===== config.mk =====
export PLATFORM = asap7
export DESIGN_NAME = imem_loader
export DESIGN_NICKNAME = d
export VERILOG_FILES = /design/src/rtl/imem_loader.sv
export SDC_FILE = /design/constraint.sdc
export NUM_CORES = 1
export LEC_CHECK = 0
export BUFFER_PORTS_ARGS = -buffer_cell BUFx4_ASAP7_75t_R
export CAP_MARGIN = 20
export CORE_MARGIN = 0.5
export CORE_UTILIZATION = 40
export CORNER = WC
export DETAILED_ROUTE_END_ITERATION = 6
export PLACE_DENSITY_LB_ADDON = 0.1
export SYNTH_ARGS = -nofsm -noshare
export SYNTH_HDL_FRONTEND = slang
export SYNTH_SLANG_ARGS = --single-unit
export TNS_END_PERCENT = 5

===== constraint.sdc =====
# times in ps, capacitances in fF
create_clock -name clk -period 586 [get_ports clk]
set_input_delay 0 -clock clk [delete_from_list [all_inputs] [get_ports clk]]
set_output_delay 0 -clock clk [all_outputs]
set_load 1 [all_outputs]

===== src/rtl/imem_loader.sv =====
// Length-prefixed byte-stream loader for the risc_kgp instruction memory.
// Optional trailing XOR checksum is enabled by defining IMEM_LOADER_CHECKSUM_EN.
module imem_loader #(
    parameter int ADDR_WIDTH = 10
) (
    input  logic                  clk,
    input  logic                  reset,
    input  logic                  start,
    input  logic [7:0]            rx_data,
    input  logic                  rx_valid,
    output logic                  rx_ready,
    output logic                  imem_we,
    output logic [ADDR_WIDTH-1:0] imem_addr,
    output logic [31:0]           imem_wdata,
    output logic                  cpu_hold,
    output logic                  done,
    output logic                  error,
    output logic [15:0]           words_loaded
);

    localparam logic [2:0] ST_IDLE   = 3'd0;
    localparam logic [2:0] ST_LEN_HI = 3'd1;
    localparam logic [2:0] ST_LEN_LO = 3'd2;
    localparam logic [2:0] ST_DATA   = 3'd3;
    localparam logic [2:0] ST_WRITE  = 3'd4;
    localparam logic [2:0] ST_CHECK  = 3'd5;
    localparam logic [2:0] ST_DONE   = 3'd6;
    localparam logic [2:0] ST_ERROR  = 3'd7;

    // Lengths above the memory capacity are rejected, so addresses never wrap.
    localparam logic [32:0] CAPACITY = 33'd1 << ADDR_WIDTH;

`ifdef IMEM_LOADER_CHECKSUM_EN
    localparam logic [2:0] ST_FINAL = ST_CHECK;
`else
    localparam logic [2:0] ST_FINAL = ST_DONE;
`endif

    logic [2:0]  state;
    logic [15:0] len_q;
    logic [31:0] word_q;
    logic [1:0]  byte_cnt;
    logic        accept;
    logic [15:0] len_full;
    logic        too_long;
    logic        last_word;

`ifdef IMEM_LOADER_CHECKSUM_EN
    logic [7:0]  csum;
`endif

    assign rx_ready   = (state == ST_LEN_HI) || (state == ST_LEN_LO) ||
                        (state == ST_DATA)   || (state == ST_CHECK);
    assign accept     = rx_valid && rx_ready;
    assign len_full   = {len_q[15:8], rx_data};
    assign too_long   = {17'd0, len_full} > CAPACITY;
    assign last_word  = (words_loaded + 16'd1) == len_q;

    assign imem_we    = (state == ST_WRITE);
    assign imem_addr  = words_loaded[ADDR_WIDTH-1:0];
    assign imem_wdata = word_q;

    // NOTE: all state below is updated with non-blocking assignments so every
    // branch sees the pre-edge values of words_loaded, len_q and the checksum.
    always_ff @(posedge clk or negedge reset) begin
        if (!reset) begin
            state        <= ST_IDLE;
            len_q        <= '0;
            word_q       <= '0;
            byte_cnt     <= '0;
            cpu_hold     <= 1'b0;
            done         <= 1'b0;
            error        <= 1'b0;
            words_loaded <= '0;
        end else begin
            case (state)
                ST_IDLE, ST_DONE, ST_ERROR: begin
                    if (start) begin
                        state        <= ST_LEN_HI;
                        done         <= 1'b0;
                        error        <= 1'b0;
                        cpu_hold     <= 1'b1;
                        words_loaded <= '0;
                        byte_cnt     <= '0;
                    end
                end
                ST_LEN_HI: begin
                    if (accept) begin
                        len_q[15:8] <= rx_data;
                        state       <= ST_LEN_LO;
                    end
                end
                ST_LEN_LO: begin
                    if (accept) begin
                        len_q[7:0] <= rx_data;
                        if (too_long) begin
                            state <= ST_ERROR;
                            error <= 1'b1;
                        end else if (len_full == 16'd0) begin
                            state <= ST_FINAL;
`ifndef IMEM_LOADER_CHECKSUM_EN
                            done     <= 1'b1;
                            cpu_hold <= 1'b0;
`endif
                        end else begin
                            state <= ST_DATA;
                        end
                    end
                end
                ST_DATA: begin
                    if (accept) begin
                        word_q   <= {word_q[23:0], rx_data};
                        byte_cnt <= byte_cnt + 2'd1;
                        if (byte_cnt == 2'd3) begin
                            state <= ST_WRITE;
                        end
                    end
                end
                ST_WRITE: begin
                    words_loaded <= words_loaded + 16'd1;
                    if (last_word) begin
                        state <= ST_FINAL;
`ifndef IMEM_LOADER_CHECKSUM_EN
                        done     <= 1'b1;
                        cpu_hold <= 1'b0;
`endif
                    end else begin
                        state <= ST_DATA;
                    end
                end
`ifdef IMEM_LOADER_CHECKSUM_EN
                ST_CHECK: begin
                    if (accept) begin
                        if (rx_data == csum) begin
                            state    <= ST_DONE;
                            done     <= 1'b1;
                            cpu_hold <= 1'b0;
                        end else begin
                            state <= ST_ERROR;
                            error <= 1'b1;
                        end
                    end
                end
`endif
                default: state <= ST_IDLE;
            endcase
        end
    end

`ifdef IMEM_LOADER_CHECKSUM_EN
    // Running XOR over every accepted byte except the checksum byte itself.
    always_ff @(posedge clk or negedge reset) begin
        if (!reset) begin
            csum <= '0;
        end else if (start && ((state == ST_IDLE) || (state == ST_DONE) || (state == ST_ERROR))) begin
            csum <= '0;
        end else if (accept && (state != ST_CHECK)) begin
            csum <= csum ^ rx_data;
        end
    end
`endif

endmodule


==> results of run 1 <==
-- registers in the layout, indices dropped and copies added (netlist names) --
name,count
state,3
done,1
len_q,16
words_loaded,16
error,1
cpu_hold,1
imem_wdata,32
byte_cnt,2
-- Yosys cell counts (7+ instances only) --
| library cell | count | area (um^2) |
|---|---|---|
| DFFASRHQNx1 | 72 | 27.3 |
| INVx1 | 63 | 2.76 |
| AO21x1 | 46 | 4.02 |
| OR3x1 | 41 | 3.59 |
| OA21x2 | 34 | 3.47 |
| BUFx2 | 30 | 2.19 |
| NOR2x1 | 22 | 1.92 |
| AND3x1 | 17 | 1.49 |
| NAND2x1 | 14 | 1.22 |
| AND2x2 | 12 | 1.05 |
| XOR2x2 | 11 | 1.76 |
| OR4x1 | 10 | 1.02 |
| XNOR2x2 | 9 | 1.44 |
| BUFx6f | 8 | 1.17 |
| AND4x1 | 7 | 0.714 |
| OAI21x1 | 7 | 0.816 |
| OR2x2 | 7 | 0.612 |
-- critical path, stage by stage (launching register included) --
cell and delay (ps):
DFFASRHQNx1 120, OR4x2 87, BUFx2 41, NOR3x1 36
BUFx3 40, NAND3x1 18, AO22x1 42, OR5x1 81
OA211x2 58, OAI21x1 18
-- final cells by class --
class	instances	area (um^2)	area share, %
clock buffers	11	1.30	1.66
clock inverters	5	0.467	0.597
inverters	64	2.81	3.60
multi-input cells	275	28.2	36.1
flip-flops and latches	72	27.3	34.9
well taps	92	2.68	3.43
tie cells	72	3.15	4.03
repair buffers	136	12.2	15.7
-- kinds of logic after synthesis --
family                   synth area share (%)
AND/OR/NAND/NOR                          22.1
AO/OA/AOI/OAI                            17.6
buffers and inverters                    10.8
flip-flops                               43.9
XOR/XNOR                                 5.44
adder cells (fa/ha/maj)                 0.211
other                                  0.0703
-- metal layers --
| layer | vias up | track usage, % | share of wire, % |
|---|---|---|---|
| M4 | 63 | 1.99 | 6.9 |
| M3 | 249 | 17.6 | 47 |
| M1 | 1790 | - | - |
| M5 | 0 | 3.30 | 3.1 |
| M6 | 0 | 0 | 0 |
| M2 | 2696 | 24.5 | 43 |
| M7 | - | 0 | 0 |
-- cell usage in the layout (no fill, tap or decap), types with 10 or more instances in the layout --
master	n
BUFx4	83
OR4x1	10
XOR2x2	11
OA21x2	34
DFFASRHQNx1	72
INVx1	63
AND2x2	12
NOR2x1	22
TIEHIx1	72
AND3x1	17
OR3x1	40
BUFx2	56
NAND2x1	14
AO21x1	46
-- power by group --
group | switching (W) | total, W | internal (W)
clock network | 0.0000447 | 0.0000804 | 0.0000356
registers | 0.0000296 | 0.000198 | 0.000169
logic | 0.000143 | 0.000317 | 0.000174
total | 0.000217 | 0.000596 | 0.000378
-- path summary, 6_finish.rpt --
check	cells past startpoint	slack, ps	end	from
max in group asynchronous	5	512	words_loaded[13]	reset
min	4	8	len_q[15]	rx_data[7]
min reg2reg	1	82	error	error
min in group asynchronous	5	16	imem_wdata[30]	reset
max	9	12	state[2]	words_loaded[5]
max reg2reg	9	12	state[2]	words_loaded[5]
-- stage by stage --
stage               cells  power [W]
global route          727   0.000620
global placement      680   0.000513
detailed placement    680   0.000515
finish                727   0.000596
CTS                   720   0.000597
floorplan             526   0.000438
-- what timing repair did --
item	CTS	global route
setup buffers	0	5
hold buffers	24	2
hold endpoints to repair	83	2
setup endpoints to repair	0	3
==> out/metrics.yaml, run 1 <==
critical_path:
  critPathKind: "register to register"
  worstPathRequired_ps: 650
  crit_arrival_ps: 638
  cp_max_fo: 6
  worst_setup_path_end_kind: "register"
  start_kind: "register"
global_route:
  grt_pass1_wl_um: 2170
  globalRouteTotalUtil_pct: 9.60
  grt_max_degree: 58
  grt_pass1_vias: 4288
  grt.overflow.total: 0
clock_tree:
  clk_latency_ps: 93
  cts.htree.levels: 3
  clockRootBuffer: "BUFx4"
  cts_buffer_depth: 2
  cts-buffers-inserted: 9
  cts_tree: "built"
  path_clk_slew_ps: 38
  numClockSinks: 72
yosys:
  syn_inst: 455
  synthFlopType: "DFFASRHQNx1"
  netlist_area_um2: 62.2
  ys_seq_area_share_pct: 43.9
  synth-seq-cells: 72
  yosysUniqueCellTypes: 41
  synthArstFlopShare_pct: 100
  syn_area_per_cell_um2: 0.137
  ys_warn_count: 1
finish:
  fill_cells: 859
  final_core_util_pct: 50.7
  post-route-cell-area_um2: 78.1
  drive_gt1_share_pct: 37.0
  antennaDiodeCount: 0
  nNetsFinal: 642
  syn_to_final_growth_pct: 25.6
routing:
  drt-m2-wl_um: 600
  dr.pass1.iters: 3
  dr.first_iter.drc_count: 93
  via_count: 4798
  wirelength_um: 1400
  ant_nets: 0
  vias_per_cell: 6.60
  routed-wl-m4_um: 96
  wl_m3_um: 655
  routedWlPerCell_um: 1.92
  drc_errors: 0
place:
  routabilityCongestion: 0.533
  placed_area_um2: 73.9
  io_buffers: 74
  place_ws_ps: 8.68
  dp_hpwl_um: 993
floorplanning:
  core-area_um2: 154
  rows: 46
  die_h_um: 13.5
  initial_core_util_pct: 40.3
  die_w_um: 13.5
  die_area_um2: 181
  io_pins: 75
timing:
  period_share_pct: 98.0
  setup_viol: 0
  fin_worst_skew_ps: 5.86
  fin_ws_ps: 11.8
  max_slew_margin_pct: 27.8
  timing.setup.tns_ps: 0
  max_freq_mhz: 1740
  hold_viol: 0
  slew_viol_final: 0
  tightest_slew_ps: 231
  hold_ws_ps: 8.05
  finalCriticalPeriod_ps: 574
run:
  drv_cap: 0
status:
  status: "finished, final reports clean"
hold_path:
  min-delay-path-class: "primary input to register"
power:
  ir_drop_mv: 1.69
  leakagePower_nw: 844
  power_density_mw_per_mm2: 7630
No activity file was read; power rests on OpenSTA's default activity.
==> run 2, diff against run 1 <==
MAX_ROUTING_LAYER = M5   (was unset)
TNS_END_PERCENT = unset   (was 5)
clock period = 636 ps   (was 586 ps; I/O delays follow)
==> run 2 against run 1 <==
Flip-flop and latch count unchanged. Routed wire length is 1.4% lower. Combinational power down 9.1%. Critical endpoint is now done.
==> out/metrics.yaml, run 2 (synthesis results as in run 1) <==
global_route:
  grt_pass1_wl_um: 2180  # +0.23%
  grt.overflow.total: 0  # unchanged
  grt_max_degree: 53  # -8.6%
  globalRouteTotalUtil_pct: 12.6  # +3.0 points
  grt_pass1_vias: 4296  # +0.19%
timing:
  timing.setup.tns_ps: 0  # unchanged
  max_freq_mhz: 1670  # -4.1%
  fin_worst_skew_ps: 5.99  # +0.124 ps
  max_slew_margin_pct: 26.4  # -1.5 points
  hold_ws_ps: 5.58  # -2.47 ps
  finalCriticalPeriod_ps: 598  # +24.3 ps
  period_share_pct: 94.1  # -3.9 points
  rsz0062_at_grt: "false"
  tightest_slew_ps: 236  # +4.66 ps
  setup_viol: 0  # unchanged
  hold_viol: 0  # unchanged
  slew_viol_final: 0  # unchanged
place:
  io_buffers: 74  # unchanged
  placedCellCount: 668  # -1.8%
  routabilityCongestion: 0.559  # +4.8%
  dp_hpwl_um: 983  # -1.0%
critical_path:
  cp_max_fo: 7  # +1
  critPathKind: "register to register"
  worstPathRequired_ps: 697  # +48 ps
  start_kind: "register"
  timing.rr.start: "words_loaded[3]"
  cp-startpoint: "words_loaded[3]"
  worst_setup_path_end_kind: "register"
  crit_arrival_ps: 660  # +22 ps
run:
  drv_cap: 0  # unchanged
routing:
  dr.first_iter.drc_count: 102  # +9.7%
  routed-wl-m4_um: 102  # +6.3%
  drt-m2-wl_um: 572  # -4.7%
  ant_nets: 0  # unchanged
  vias_per_cell: 6.64  # +0.54%
  routedWlPerCell_um: 1.94  # +1.0%
  wirelength_um: 1380  # -1.4%
  via_count: 4711  # -1.8%
  wl_m3_um: 660  # +0.76%
  dr.pass1.iters: 3  # unchanged
  drc_errors: 0  # unchanged
finish:
  multi_input_area_um2: 28.2  # about the same
  drive_gt1_share_pct: 35.1  # -1.9 points
  fill_cells: 847  # -1.4%
  mostFrequentLayoutCell: "BUFx4"
  final_cell_mix: "BUFx4 (83), DFFASRHQNx1 (72), TIEHIx1 (72)"
  register_area_um2: 27.3  # unchanged
  antennaDiodeCount: 0  # unchanged
  largest_register_ffs: 32  # unchanged
  nNetsFinal: 625  # -2.6%
  syn_to_final_growth_pct: 23.5
  final_cell_count_no_fill: 710  # -2.3%
clock_tree:
  clk_latency_ps: 93  # about the same
  numClockSinks: 72  # unchanged
  clockRootBuffer: "BUFx4"
  cts_tree: "built"
  cts-buffers-inserted: 9  # unchanged
  cts_buffer_depth: 2  # unchanged
  path_clk_slew_ps: 36  # about the same
  cts.htree.levels: 3  # unchanged
power:
  sequentialPowerShare_pct: 33.9  # +0.6 points
  power_w: 0.000545  # -8.5%
  ir_drop_mv: 1.64  # -2.9%
  swShare_pct: 36.3  # -0.098 points
  power_density_mw_per_mm2: 7100  # -6.9%
  internal_power_w: 0.000347  # -8.3%
  leakagePower_nw: 812  # -3.7%
  p_switching_w: 0.000198  # -8.7%
  p_clk_share_pct: 13.3  # -0.2 points
  combPwrFrac_pct: 52.8  # -0.4 points
floorplanning:
  io_pins: 75  # unchanged
  die_area_um2: 181  # unchanged
  die_w_um: 13.5  # unchanged
  core-area_um2: 154  # unchanged
  initial_core_util_pct: 40.3  # unchanged
  rows: 46  # unchanged
  die_h_um: 13.5  # unchanged
hold_path:
  min-delay-path-class: "primary input to register"
  hp-start: "rx_data[0]"
status:
  status: "finished, final reports clean"
-- run 2: cell count changes in the layout (fill, tap and decap cells not counted), sizes merged --
cell  delta
BUF     -17
-- run 2: what timing repair did --
| action | CTS | global route |
|---|---|---|
| hold endpoints to repair | 78 | 7 |
| setup buffers | 0 | 0 |
| setup endpoints to repair | 0 | 0 |
| hold buffers | 23 | 3 |
-- run 2: layer usage --
metal	share of wire (%)	vias up	track usage, %
M7	0	-	-
M2	42	2609	24.1
M1	-	1756	-
M3	48	281	18.3
M5	3.1	0	3.27
M4	7.4	65	2.08
M6	0	0	-
-- run 2: per-stage QoR --
stage	setup WS [ps]	area, um^2	utilization, %
after floorplan	44.7	65.3	-
after global placement	49.0	73.1	47.4
after detailed placement	41.7	73.1	47.4
after CTS	36.1	76.6	49.7
after global routing	20.9	76.8	49.8
final	37.5	76.8	49.8
-- run 2: worst paths after layout --
check | end | slack (ps) | cells after the start
setup / recovery | done | 38 | 7
hold / removal | len_q[0] | 6 | 4
setup reg to reg | done | 38 | 7
hold reg to reg | error | 84 | 1
max in group asynchronous | len_q[5] | 560 | 5
min in group asynchronous | words_loaded[3] | 22 | 5
-- run 2: power groups by stage --
stage,clock network [W],registers [W],logic (W)
floorplan,0,0.000181,0.000223
finish,0.0000726,0.000185,0.000288
CTS,0.0000747,0.000185,0.000289
global placement,0,0.000188,0.000283
global route,0.0000773,0.000188,0.000303
detailed placement,0,0.000188,0.000285
-- run 2: cell type report --
class	instances	share of cell area [%]
multi-input combinational	275	36.7
sequential	72	35.5
timing repair buffer	119	14.2
tie	72	4.10
inverter	64	3.66
tap	92	3.49
clock buffer	11	1.69
clock inverter	5	0.607
-- run 2: worst max-delay path: stages, from the launching register on --
cell and delay (ps):
DFFASRHQNx1 118, OR3x1 84, OR4x1 84, XNOR2x1 38
OR5x1 70, OR5x1 90, AO221x1 60, AOI21x1 20
==> run 3, diff against run 2 <==
SETUP_SLACK_MARGIN = 50.0   (was unset)
==> run 3 against run 2 <==
Clock-buffer cell count unchanged. Total power is essentially flat. Cell count up 2.3%. Design area rose by 1.9%. Routed wire length is 0.29% higher. Critical endpoint is now state[2]. Largest power group unchanged. Highest routed layer unchanged.
==> out/metrics.yaml, run 3 (synthesis results as in run 1) <==
status:
  status: "finished, final reports clean"
floorplanning:
  die_h_um: 13.5  # unchanged
  io_pins: 75  # unchanged
  core-area_um2: 154  # unchanged
  die_area_um2: 181  # unchanged
  initial_core_util_pct: 40.3  # unchanged
  rows: 46  # unchanged
  die_w_um: 13.5  # unchanged
routing:
  ant_nets: 0  # unchanged
  drc_errors: 0  # unchanged
  vias_per_cell: 6.59  # -0.63%
  routedWlPerCell_um: 1.90  # -1.9%
  dr.first_iter.drc_count: 119  # +17%
  wirelength_um: 1380  # +0.29%
  dr.pass1.iters: 4  # +1
  routed-wl-m4_um: 94  # -7.8%
  via_count: 4787  # +1.6%
  drt-m2-wl_um: 590  # +3.1%
  wl_m3_um: 654  # -0.91%
timing:
  max_slew_margin_pct: 29.7  # +3.3 points
  slew_viol_final: 0  # unchanged
  hold_viol: 0  # unchanged
  finalCriticalPeriod_ps: 575  # -23.3 ps
  timing.setup.tns_ps: 0  # unchanged
  rsz0062_at_grt: "false"
  fin_worst_skew_ps: 6.22  # +0.232 ps
  period_share_pct: 90.4  # -3.7 points
  max_freq_mhz: 1740  # +4.1%
  tightest_slew_ps: 225  # -10.7 ps
  setup_viol: 0  # unchanged
critical_path:
  endpoint: "state[2]"
  start_kind: "register"
  r2r_cells: 9  # +2
  r2r-end: "state[2]"
  r2r_setup_slack_ps: 61  # +23 ps
  worst_setup_path_end_kind: "register"
  critPathKind: "register to register"
  cp-startpoint: "words_loaded[6]"
  cp_max_fo: 4  # -3
  timing.rr.start: "words_loaded[6]"
  worstPathRequired_ps: 696  # -2 ps
  crit_arrival_ps: 635  # -25 ps
clock_tree:
  cts_buffer_depth: 2  # unchanged
  cts.htree.levels: 3  # unchanged
  path_clk_slew_ps: 39  # +2 ps
  clk_latency_ps: 95  # about the same
  cts_tree: "built"
  clockRootBuffer: "BUFx4"
  cts-buffers-inserted: 9  # unchanged
  numClockSinks: 72  # unchanged
global_route:
  grt_max_degree: 53  # unchanged
  m2_usage_pct: 24.4  # +0.30 points
  grt_pass1_vias: 4343  # +1.1%
  grt_use_m4_pct: 1.99  # -0.088 points
  grt-busiest-layer: "M2"
  m3_usage_pct: 17.9  # -0.36 points
  globalRouteTotalUtil_pct: 12.6  # -0.023 points
  grt_pass1_wl_um: 2170  # about the same
  grt.overflow.total: 0  # unchanged
place:
  dp_hpwl_um: 973  # -1.0%
  routabilityCongestion: 0.564  # +0.86%
  io_buffers: 74  # unchanged
  placed_area_um2: 72.8  # -0.40%
power:
  power_density_mw_per_mm2: 6960  # -1.9%
  ir_drop_mv: 1.65  # +0.51%
  leakagePower_nw: 842  # +3.6%
finish:
  post-route-cell-area_um2: 78.3  # +1.9%
  fill_cells: 893  # +5.4%
  multi_input_area_um2: 28.2  # about the same
  register_area_um2: 27.3  # unchanged
  drive_gt1_share_pct: 36.9  # +1.8 points
  largest_register_ffs: 32  # unchanged
  antennaDiodeCount: 0  # unchanged
  nNetsFinal: 641  # +2.6%
  mostFrequentLayoutCell: "BUFx4"
  final_cell_mix: "BUFx4 (83), DFFASRHQNx1 (72), TIEHIx1 (72)"
  syn_to_final_growth_pct: 25.8
hold_path:
  min-delay-path-class: "primary input to register"
  holdPathStages: 4  # unchanged
run:
  drv_cap: 0  # unchanged
## run 3: cell count changes in the layout (fill, tap and decap cells not counted)
cell          change
BUFx3             +7
OR3x1             -1
INVx4             +4
INVx5             -2
BUFx8             +1
OR3x2             +1
INVx3             -2
BUFx10            -1
CKINVDCx5p33      +1
INVx6             -1
BUFx2             +9
## run 3: area by class of cell
cell class	count	area share, %
inverter	64	3.59
clock buffer	11	1.62
multi-input combinational	275	36.0
tie	72	4.02
tap	92	3.43
timing repair buffer	135	15.6
sequential	72	34.9
clock inverter	5	0.857
## run 3: critical path: stages (launching register included)
cell and delay, ps:
DFFASRHQNx1 109, BUFx3 43, BUFx2 36, XOR2x2 41
AND2x2 30, OR5x1 63, OR4x1 58, OR5x1 83
OA211x2 58, OAI21x1 19
## run 3: worst min path at each step
stage / start / to
2_1_floorplan: reset / byte_cnt[0]
3_3_place_gp: rx_data[0] / len_q[0]
3_5_place_dp: reset / words_loaded[2]
4_1_cts: reset / words_loaded[6]
5_1_grt: rx_data[4] / len_q[12]
6_report: rx_data[4] / len_q[4]
## run 3: layer usage
layer  share of wire, %  vias to the layer above
M1                    -                     1788
M2                   43                     2666
M3                   47                      273
M4                  6.8                       60
M5                  3.0                        0
M6                    0                        0
M7                    0                        -
## run 3: timing repair
item,in CTS,in global routing
endpoints found under the setup margin,3,3
hold buffers,23,5
setup buffers,8,10
pin swaps,2,7
hold endpoints to repair,78,18
## run 3: power breakdown
group	internal, W	switching [W]	total [W]	leakage (nW)
sequential	0.000155	0.0000313	0.000187	165
combinational	0.000159	0.000126	0.000286	648
clock	0.0000316	0.0000408	0.0000725	29.0
total	0.000346	0.000198	0.000545	842
## run 3: stage by stage
step / hold slack [ps] / cells / utilization [%] / power [W] / setup WS [ps]
2_1_floorplan: -28.2 / 526 / - / 0.000404 / 51.2
3_3_place_gp: 52.8 / 664 / 47.2 / 0.000470 / 37.9
3_5_place_dp: 52.0 / 664 / 47.2 / 0.000472 / 31.3
4_1_cts: 1.44 / 711 / 50.0 / 0.000546 / 51.6
5_1_grt: 1.83 / 726 / 50.7 / 0.000568 / 50.7
6_report: 8.04 / 726 / 50.7 / 0.000545 / 60.9
